==> src/rtl/hb_load_store_master.sv <==
// hb_load_store_master: turns one CPU load/store into an XT high-speed bus access
// with alignment check, load extension and a wait_finish timeout.
module hb_load_store_master #(
   parameter int TIMEOUT_CYCLES = 16
) (
   input  logic        hb_clk,
   input  logic        rst_n,
   input  logic        req_valid,
   output logic        req_ready,
   input  logic        req_we,
   input  logic [2:0]  req_funct3,
   input  logic [31:0] req_addr,
   input  logic [31:0] req_wdata,
   output logic        rsp_valid,
   output logic [31:0] rsp_rdata,
   output logic        rsp_misalign,
   output logic        rsp_timeout,
   output logic [31:0] hb_raddr,
   output logic [31:0] hb_waddr,
   output logic [31:0] hb_wdata,
   output logic [1:0]  hb_write_width,
   output logic        hb_ren,
   output logic        hb_wen,
   input  logic [31:0] hb_rdata,
   input  logic        hb_wait_finish
);
   localparam int CW = $clog2(TIMEOUT_CYCLES);
   typedef enum logic [1:0] {IDLE, RD, WR, RESP} state_t;
   state_t        state;
   logic [1:0]    width, f_width;
   logic          uns, misalign, expire;
   logic [CW-1:0] cnt;
   logic [31:0]   ext;
   // funct3 011/11x collapse to word
   always_comb begin
      f_width = req_funct3[1] ? 2'd2 : {1'b0, req_funct3[0]};
      misalign = (f_width == 2'd1 && req_addr[0]) || (f_width == 2'd2 && req_addr[1:0] != 2'd0);
      expire = cnt == CW'(TIMEOUT_CYCLES - 1);
      ext = width == 2'd0 ? {{24{hb_rdata[7] & ~uns}}, hb_rdata[7:0]} :
            width == 2'd1 ? {{16{hb_rdata[15] & ~uns}}, hb_rdata[15:0]} : hb_rdata;
   end
   always_ff @(posedge hb_clk or negedge rst_n) begin
      if (!rst_n) begin
         state <= IDLE;
         req_ready <= 1'b1;
         rsp_valid <= 1'b0;
         rsp_rdata <= '0;
         rsp_misalign <= 1'b0;
         rsp_timeout <= 1'b0;
         hb_raddr <= '0;
         hb_waddr <= '0;
         hb_wdata <= '0;
         hb_write_width <= '0;
         hb_ren <= 1'b0;
         hb_wen <= 1'b0;
         width <= '0;
         uns <= 1'b0;
         cnt <= '0;
      end else begin
         rsp_valid <= 1'b0;
         rsp_rdata <= '0;
         rsp_misalign <= 1'b0;
         rsp_timeout <= 1'b0;
         case (state)
            IDLE: if (req_valid) begin
               width <= f_width;
               uns <= req_funct3[2];
               cnt <= '0;
               req_ready <= 1'b0;
               if (misalign) begin
                  state <= RESP;
                  rsp_valid <= 1'b1;
                  rsp_misalign <= 1'b1;
               end else if (req_we) begin
                  state <= WR;
                  hb_wen <= 1'b1;
                  hb_waddr <= req_addr;
                  hb_wdata <= req_wdata;
                  hb_write_width <= f_width;
               end else begin
                  state <= RD;
                  hb_ren <= 1'b1;
                  hb_raddr <= req_addr;
               end
            end
            RD, WR: if (hb_wait_finish || expire) begin
               state <= RESP;
               hb_ren <= 1'b0;
               hb_wen <= 1'b0;
               rsp_valid <= 1'b1;
               rsp_timeout <= ~hb_wait_finish;
               rsp_rdata <= (state == RD && hb_wait_finish) ? ext : '0;
            end else begin
               cnt <= cnt + 1'b1;
            end
            default: begin
               state <= IDLE;
               req_ready <= 1'b1;
            end
         endcase
      end
   end
endmodule

==> config.mk <==
export PLATFORM = ihp-sg13g2
export DESIGN_NAME = hb_load_store_master
export DESIGN_NICKNAME = d
export VERILOG_FILES = /design/src/rtl/hb_load_store_master.sv
export SDC_FILE = /design/constraint.sdc
export NUM_CORES = 1
export LEC_CHECK = 0
export ABC_AREA = 1
export BUFFER_PORTS_ARGS = -buffer_cell sg13g2_buf_2
export CORE_ASPECT_RATIO = 0.7
export CORE_UTILIZATION = 50
export DETAILED_ROUTE_END_ITERATION = 12
export MAX_ROUTING_LAYER = Metal4
export PLACE_DENSITY = 0.81
export SLEW_MARGIN = 30
export SYNTH_ARGS = -nofsm -noshare
export SYNTH_HDL_FRONTEND = slang
export SYNTH_SLANG_ARGS = --single-unit
==> constraint.sdc <==
create_clock -name hb_clk -period 1.2 [get_ports hb_clk]
set_clock_uncertainty 0.05 [all_clocks]
set_input_delay 0.12 -clock hb_clk [delete_from_list [all_inputs] [get_ports hb_clk]]
set_output_delay 0.12 -clock hb_clk [all_outputs]
set_load 0.01 [all_outputs]
## After elaboration in Yosys (flattened, before gate mapping)

Index checks and enable logic that the tools add are counted.

| storage, ports and cells | value |
|---|---|
| input bits | 104 |
| word-level logic and storage cells | 85 |
| output and inout port bits | 136 |
| register bits | 145 |

| operators by class | value |
|---|---|
| $add $sub $neg | 1 |
| bitwise gates (word level) | 7 |
| eq/ne operators | 12 |
| mux-type cells | 32 |
| reductions and logical operators | 18 |

Operators by type and width:

| operator | count |
|---|---|
| $mux 32 | 5 |
| $mux 1 | 14 |
| $ne 2x2->1 const B | 6 |
| $mux 2 | 5 |
| $reduce_and 5->1 | 2 |
| $mux 4 | 2 |
| $pmux 1 s2 | 4 |
| $pmux 4 s2 | 1 |
| $reduce_and 4->1 | 2 |
| $eq 2x1->1 const B | 3 |
| $reduce_and 2->1 | 3 |
| $not 1->1 | 5 |
| $add 4x1->4 const B | 1 |
| $eq 2x2->1 const B | 2 |
| $eq 4x4->1 const B | 1 |
| $logic_not 2->1 | 2 |
| $pmux 2 s2 | 1 |
| $reduce_bool 2->1 | 2 |
| $logic_and 1x1->1 | 3 |
| $reduce_and 3->1 | 1 |
| $and 1x1->1 | 2 |
| $logic_or 1x1->1 | 2 |
| $reduce_or 2->1 | 1 |

## Logic depth before layout (Yosys ltp)

Gate-level depths: netlist of run 1.

| depth | value |
|---|---|
| depth after elaboration | 7 |
| gate-level depth with buffers | 9 |
| depth with buffers taken out | 9 |

## Worst setup path before layout of run 1

OpenSTA, ideal clock, no wires.

| path | value |
|---|---|
| kind | register to register |
| start | register state[0] |
| end | register hb_wdata[30] |
| period minus slack after synthesis | 1.003 ns |
| data arrival time | 0.835 ns |
| cell stages (with the launch flop) | 9 |
| path buffers | 3 |
| required time | 1.032 ns |
| setup time | 0.118 ns |
| setup slack | 0.197 ns |
| cell sequence | dfrbpq_1 -> nor2_2 -> inv_2 -> nor2_2 -> nand3_1 -> buf_4 -> buf_16 -> buf_8 -> mux2_1 |

| between the ends | value |
|---|---|
| longest elaborated chain between the ends | 2 |

RTL lines:

| item | RTL line | source |
|---|---|---|
| start: declaration | 29 | `state_t state;` |
| start signal: assignment | 44 | `state <= IDLE;` |
| start signal: assignment | 71 | `state <= RESP;` |
| start signal: assignment | 75 | `state <= WR;` |
| $logic_not 2->1 | 64 | `case (state)` |
| $reduce_and 4->1 (no line) | -- |  |
| end signal: assignment | 78 | `hb_wdata <= req_wdata;` |
| end: declaration | 20 | `output logic [31:0] hb_wdata,` |

No other way between the ends.
A chain may end at the register's enable or synchronous reset.

## Worst setup path in the final report of run 1

| path | value |
|---|---|
| start | input req_funct3[0] |
| end | register hb_raddr[17] |

| between the ends | value |
|---|---|
| longest elaborated chain between the ends | 6 |
| elaborated cells between the ends (all ways) | 8 |
| those cells by class | eq/ne: 2; mux: 1; bitwise: 1; reduce/logical: 4 |

RTL lines:

| item | RTL line | source |
|---|---|---|
| start: declaration | 11 | `input logic [2:0] req_funct3,` |
| $mux 2 (*) | 36 | `f_width = req_funct3[1] ? 2'd2 : {1'b0, req_funct3[0]};` |
| $eq 2x1->1 or $eq 2x2->1 (tied branches) | 37 | `misalign = (f_width == 2'd1 && req_addr[0]) \|\| (f_width == 2'd2 && req_addr[1:0] != 2'd0);` |
| $logic_and 1x1->1 | 37 |  |
| $logic_or 1x1->1 (*) | 37 |  |
| $not 1->1 (no line) (*) | -- |  |
| $reduce_and 4->1 (no line) (*) | -- |  |
| end signal: assignment | 83 | `hb_raddr <= req_addr;` |
| end: declaration | 18 | `output logic [31:0] hb_raddr,` |

Every way passes the cells marked *; elsewhere a longest branch is shown, timed or not.

==> metrics.txt, run 1 <==
Reg2Reg Depth 7; Tcrit/Tclk final 0.989; required time worst endpoint 1.36 ns; clock root buffer buf_8; Netlist cell types 21; top cells by area, synth dfrbpq_1 68%, nand2_1 6.9%, o21ai_1 6.3%; Fillers 630; vias in the first global route 5690; Synth Instances 510; Synth Register Bits 145; clock buffer count from CTS 49; Tap Cells 0; total power 20.1 mW; share of layout cells above drive strength 1 0.346; leading area contributor after synthesis dfrbpq_1; Antenna Cells 0; fraction of the yosys area taken by sequential cells 0.675; WP buf/inv 5; GRT Util Overall 0.167; worst-margin pin slew 0.246 ns; hold crit path type in2reg; crit-path cells dlygate4sd3_1 > buf_2 > nand2b_1 > nand2_2 > nand4_1 > buf_4 > buf_4 > buf_2 > o21ai_1; Rows 31; launch point of the worst path req_funct3[0]; Port Buf Inserts 239; maximum clock path buffer count 3; count leader, synth dfrbpq_1; Cell Area, Synth 10500 sq um; area of the multi-input gates 2700 sq um; CP Class in2reg; Vias 5599; Worst R2R Start state[0]; initial antenna violation count 0; CP Capture Point hb_raddr[17]; Power per Cell Area 1240 nW/um^2; Reg2Reg Capture Point hb_raddr[17]; Clock Pin Slew Worst Setup and Hold Paths 0.03 ns; Ys Warns 1; CP peak stage delay 0.36 ns; GR Overflow Total 0; Initial DRC Count 366; Final nets 1058; I/O pin count 240; Leak Pwr 441 nW; r2r setup slk 0.05 ns; non-filler cells, final 967; post-synth top area share 0.675; per-cell routed wire length 31.7 um; Final Hold Viols 0; GP Congestion 0.767; placed instance count 796; slowest CP cell dlygate4sd3_1; storage element area 7110 sq um; Core Region 20200 sq um; dpl hpwl 19100 um; CP top delay family buffers and inverters; Vias/cell 5.79; final setup violation count 0; initial core utilization 0.520; die area 32600 sq um; relative slew slack 0.902; Critical Path End Type flip-flop; Detailed Routing Iterations Pass 1 4; outcome finished with violations; failing checks max-fanout violations; largest net degree at the start of global routing 17; CTS tree built; Post-synth top cells 145 x dfrbpq_1, 100 x nand2_1, 73 x o21ai_1, 48 x inv_1, 32 x mux2_1; setup TNS 0 ns; clk sink count 145; Routed Antenna Nets 0; synthesized area per cell 20.6 sq um; max-fanout violation count 1; reported max-cap violation count 0; die width 208 um; worst skew pair latency 0.36 ns; ys flop type dfrbpq_1; Max Freq 843 MHz; H-Tree Depth 5; first-pass GRT wire length 43900 um; max-slew violation count 0; area grow syn2layout 54.6%; DRC 0; CP Max Fanout 8; final WL 30700 um; WP depth 9; Net Count, Synth 614; Die Height 156 um; Peak VDD IR 19.9 mV; crit path launch type input port; WP data arrival 1.35 ns; crit path time final 1.19 ns
-- worst reg2reg max path, stage delays in order (launching register included) --
cell	delay, ns
dfrbpq_2	0.19
nor2_2	0.08
buf_2	0.10
nand4_1	0.09
buf_4	0.12
buf_4	0.10
buf_2	0.12
o21ai_1	0.15
-- area by class of cell --
| type | count | share of cell area |
|---|---|---|
| sequential | 145 | 0.437 |
| timing repair buffer | 420 | 0.283 |
| multi-input combinational | 288 | 0.166 |
| clock buffer | 49 | 0.0925 |
| inverter | 50 | 0.0170 |
| clock inverter | 15 | 0.00502 |
-- power by group --
| group | switching, mW | internal, mW |
|---|---|---|
| Sequential | 0.812 | 9.18 |
| Combinational | 2.27 | 2.05 |
| Clock | 1.80 | 3.99 |
-- stage by stage --
| stage | hold WS, ns | worst slack [ns] | util | area [sq um] |
|---|---|---|---|---|
| 2_1_floorplan | 0.126 | 0.197 | - | 10500 |
| 3_3_place_gp | 0.225 | 0.0355 | 0.636 | 12900 |
| 3_5_place_dp | 0.224 | 0.00951 | 0.636 | 12900 |
| 4_1_cts | 0.0602 | 0.0136 | 0.796 | 16100 |
| 5_1_grt | 0.0246 | -0.0390 | 0.803 | 16300 |
| 6_report | 0.0160 | 0.0134 | 0.803 | 16300 |
-- how the worst min path moves through the flow --
stage | startpoint | to | slack, ns | depth (start not counted)
2_1_floorplan | hb_wait_finish | rsp_timeout | 0.13 | 1
3_3_place_gp | hb_rdata[6] | rsp_rdata[6] | 0.22 | 2
3_5_place_dp | hb_rdata[6] | rsp_rdata[6] | 0.22 | 2
4_1_cts | req_funct3[1] | rsp_misalign | 0.06 | 5
5_1_grt | req_funct3[1] | rsp_misalign | 0.02 | 5
6_report | req_funct3[1] | rsp_misalign | 0.02 | 5
-- cells by family (layout without fill, tap and decap cells) --
kind of cell / after synthesis / count (layout) / synth area share
multiplexers: 32 / 32 / 0.0552
AO/OA/AOI/OAI: 103 / 103 / 0.0892
AND/OR/NAND/NOR: 152 / 152 / 0.110
buffers and inverters: 77 / 534 / 0.0688
flip-flops: 145 / 145 / 0.675
XOR/XNOR: 1 / 1 / 0.00138
-- registers in the layout (all words and copies together), names as in the netlist --
register	flops
uns	1
req_ready	1
hb_write_width	2
rsp_valid	1
rsp_rdata	32
hb_raddr	32
hb_ren	1
rsp_timeout	1
width	2
hb_waddr	32
hb_wdata	32
state	2
hb_wen	1
cnt	4
rsp_misalign	1
-- cell usage in the layout (no fill, tap or decap) --
cell type and n:
nor2_2 4, dlygate4sd2_1 1, mux2_1 32, nor2b_1 10
buf_16 16, dlygate4sd3_1 100, nand4_1 1, dfrbpq_2 2
inv_2 2, buf_1 43, buf_4 14, buf_8 37
inv_1 63, nand2_1 98, xor2_1 1, nand3_1 8
dfrbpq_1 143, nand2b_1 2, o21ai_1 73, nand2_2 2
nor3_1 2, buf_2 258, a21oi_1 29, a21o_1 1
nor2_1 25
-- metal layers --
metal   share of wire  GRT usage  wire (um)
Metal5              0          -          0
Metal4          0.051    0.00371       1570
Metal2           0.53      0.312      16300
Metal3           0.42      0.182      12700
-- repair_timing --
| action | CTS | global route |
|---|---|---|
| hold endpoints to repair | 138 | 0 |
| hold buffers | 101 | 0 |
| setup endpoints to repair | 4 | 81 |
| pin swaps | 2 | 11 |
| setup buffers | 1 | 5 |
| gates resized for setup | 1 | 27 |
No activity file was read; power rests on OpenSTA's default activity.
==> run 2: changes to the inputs <==
--- a/config.mk
+++ b/config.mk
@@ -7,8 +7,10 @@
 export LEC_CHECK = 0
 export ABC_AREA = 1
 export BUFFER_PORTS_ARGS = -buffer_cell sg13g2_buf_2
+export CELL_PAD_IN_SITES_DETAIL_PLACEMENT = 1
+export CELL_PAD_IN_SITES_GLOBAL_PLACEMENT = 2
 export CORE_ASPECT_RATIO = 0.7
-export CORE_UTILIZATION = 50
+export CORE_UTILIZATION = 33
 export DETAILED_ROUTE_END_ITERATION = 12
 export MAX_ROUTING_LAYER = Metal4
 export PLACE_DENSITY = 0.81
==> run 2 against run 1 <==
Net effect: the run ends with max-fanout violations, negative setup slack unresolved; combinational power rose by 0.9%; critical path depth is 2 lower; cell count rose by 0.52%; wire length up 0.31%; hold slack improved by 0.030 ns; largest power group unchanged; highest routed layer unchanged.
==> metrics.txt, run 2 (same netlist as run 1, synthesis figures left out) <==
outcome finished with violations; failing checks max-fanout violations, negative setup slack; total power 20.0 mW; required time worst endpoint 1.39 ns; Vias 5203; commonest non-fill, non-tap cell in the layout buf_2; Clock Pin Slew Worst Setup and Hold Paths 0.03 ns; Final nets 1063; Reg2Reg Capture Point hb_wdata[30]; share of layout cells above drive strength 1 0.351; r2r setup slk -0.008 ns; Rows 39; max-slew violation count 0; CP Max Fanout 8; Tcrit/Tclk final 1.01; Antenna Cells 0; largest net degree at the start of global routing 17; final WL 30700 um; Final Cell Area 16500 sq um; clock buffer count from CTS 49; initial antenna violation count 0; Leak Pwr 1000 nW; clk sink count 145; storage element area 7110 sq um; initial core utilization 0.335; Fillers 1987; most frequent cells in the layout 261 x buf_2, 143 x dfrbpq_1, 101 x dlygate4sd3_1; vias in the first global route 5892; GP Congestion 0.738; H-Tree Depth 5; HP Start req_valid; Layout Utilization 0.524; die area 45800 sq um; CTS tree built; Hold Crit Depth 5; Port Buf Inserts 239; GRT Util Overall 0.121; WP data arrival 1.40 ns; CP Class reg2reg; Routed Antenna Nets 0; maximum clock path buffer count 3; Critical Path End Type flip-flop; worst skew pair latency 0.36 ns; worst hold slack 0.0460 ns; Initial DRC Count 180; final setup violation count 1; Detailed Routing Iterations Pass 1 4; Post-DP Area 13000 sq um; die width 248 um; first-pass GRT wire length 45300 um; I/O pin count 240; area of the multi-input gates 2700 sq um; setup TNS -0.00775 ns; worst-margin pin slew 0.224 ns; Worst Hold Path EP rsp_misalign; GR Overflow Total 0; Peak VDD IR 13.4 mV; crit path time final 1.21 ns; Final Worst Setup Slack -0.00775 ns; max-fanout violation count 1; Tap Cells 0; Core Region 31400 sq um; area grow syn2layout 56.4%; DRC 0; Die Height 184 um; crit path launch type flip-flop; clock root buffer buf_8; per-cell routed wire length 31.6 um; Power per Cell Area 1220 nW/um^2; Reg2Reg Depth 7; Worst R2R Start state[0]; relative slew slack 0.911; Max Freq 828 MHz; reported max-cap violation count 0; Vias/cell 5.35; dpl hpwl 21600 um; RSZ-0062 raised after global routing true; hold crit path type in2reg; Final Hold Viols 0
run 2: cell types whose count changed in the layout (fill, tap and decap cells not counted), sizes merged:
cell / delta
dlygate4sd3: +1
buf: +5
dlygate4sd2: -1
run 2: report_power, final:
part / internal (mW) / total, mW / switching (mW)
combinational: 2.11 / 4.36 / 2.25
clock: 3.99 / 5.75 / 1.76
sequential: 9.18 / 9.90 / 0.719
total: 15.3 / 20.0 / 4.73
run 2: worst max-delay path by stage:
stage	startpoint	to	slack, ns	depth (start not counted)
after global routing	state[0]	hb_waddr[21]	-0.06	8
after global placement	req_funct3[1]	hb_wdata[22]	0.03	8
final	state[0]	hb_wdata[30]	-0.008	7
after detailed placement	req_addr[0]	hb_raddr[26]	-0.09	9
after floorplan	state[0]	hb_wdata[30]	0.20	8
after CTS	state[1]	hb_waddr[26]	-0.004	8
run 2: final cells by class:
cell class	count	area share
Clock buffer	49	0.0914
Clock inverter	15	0.00496
Inverter	50	0.0168
Multi-Input combinational cell	288	0.164
Sequential cell	145	0.432
Timing Repair Buffer	425	0.291
run 2: routing by layer:
metal / track usage / wire length (um) / up-vias
Metal3: 0.137 / 13100 / 35
Metal4: 0.000675 / 307 / 0
Metal2: 0.221 / 17300 / 2491
Metal1: - / - / 2677
Metal5: - / 0 / -
run 2: repair_timing:
action,in CTS,in global routing
cloned,0,0
hold buffers,101,0
pin swaps,1,8
hold endpoints to repair,137,0
setup buffers,1,10
endpoints found under the setup margin,9,80
gates resized for setup,2,25
run 2: worst max-delay path, cell delays in order, from the launching register on:
cell and delay, ns:
dfrbpq_2 0.19, nor2_2 0.10, inv_2 0.05, nor2_2 0.07, nand3_1 0.17, buf_8 0.15, buf_1 0.13, mux2_1 0.17
run 2: stage by stage:
step	instances	worst slack, ns
global route	972	-0.0583
global placement	794	0.0280
finish	972	-0.00775
CTS	962	-0.00393
detailed placement	796	-0.0919
floorplan	510	0.197
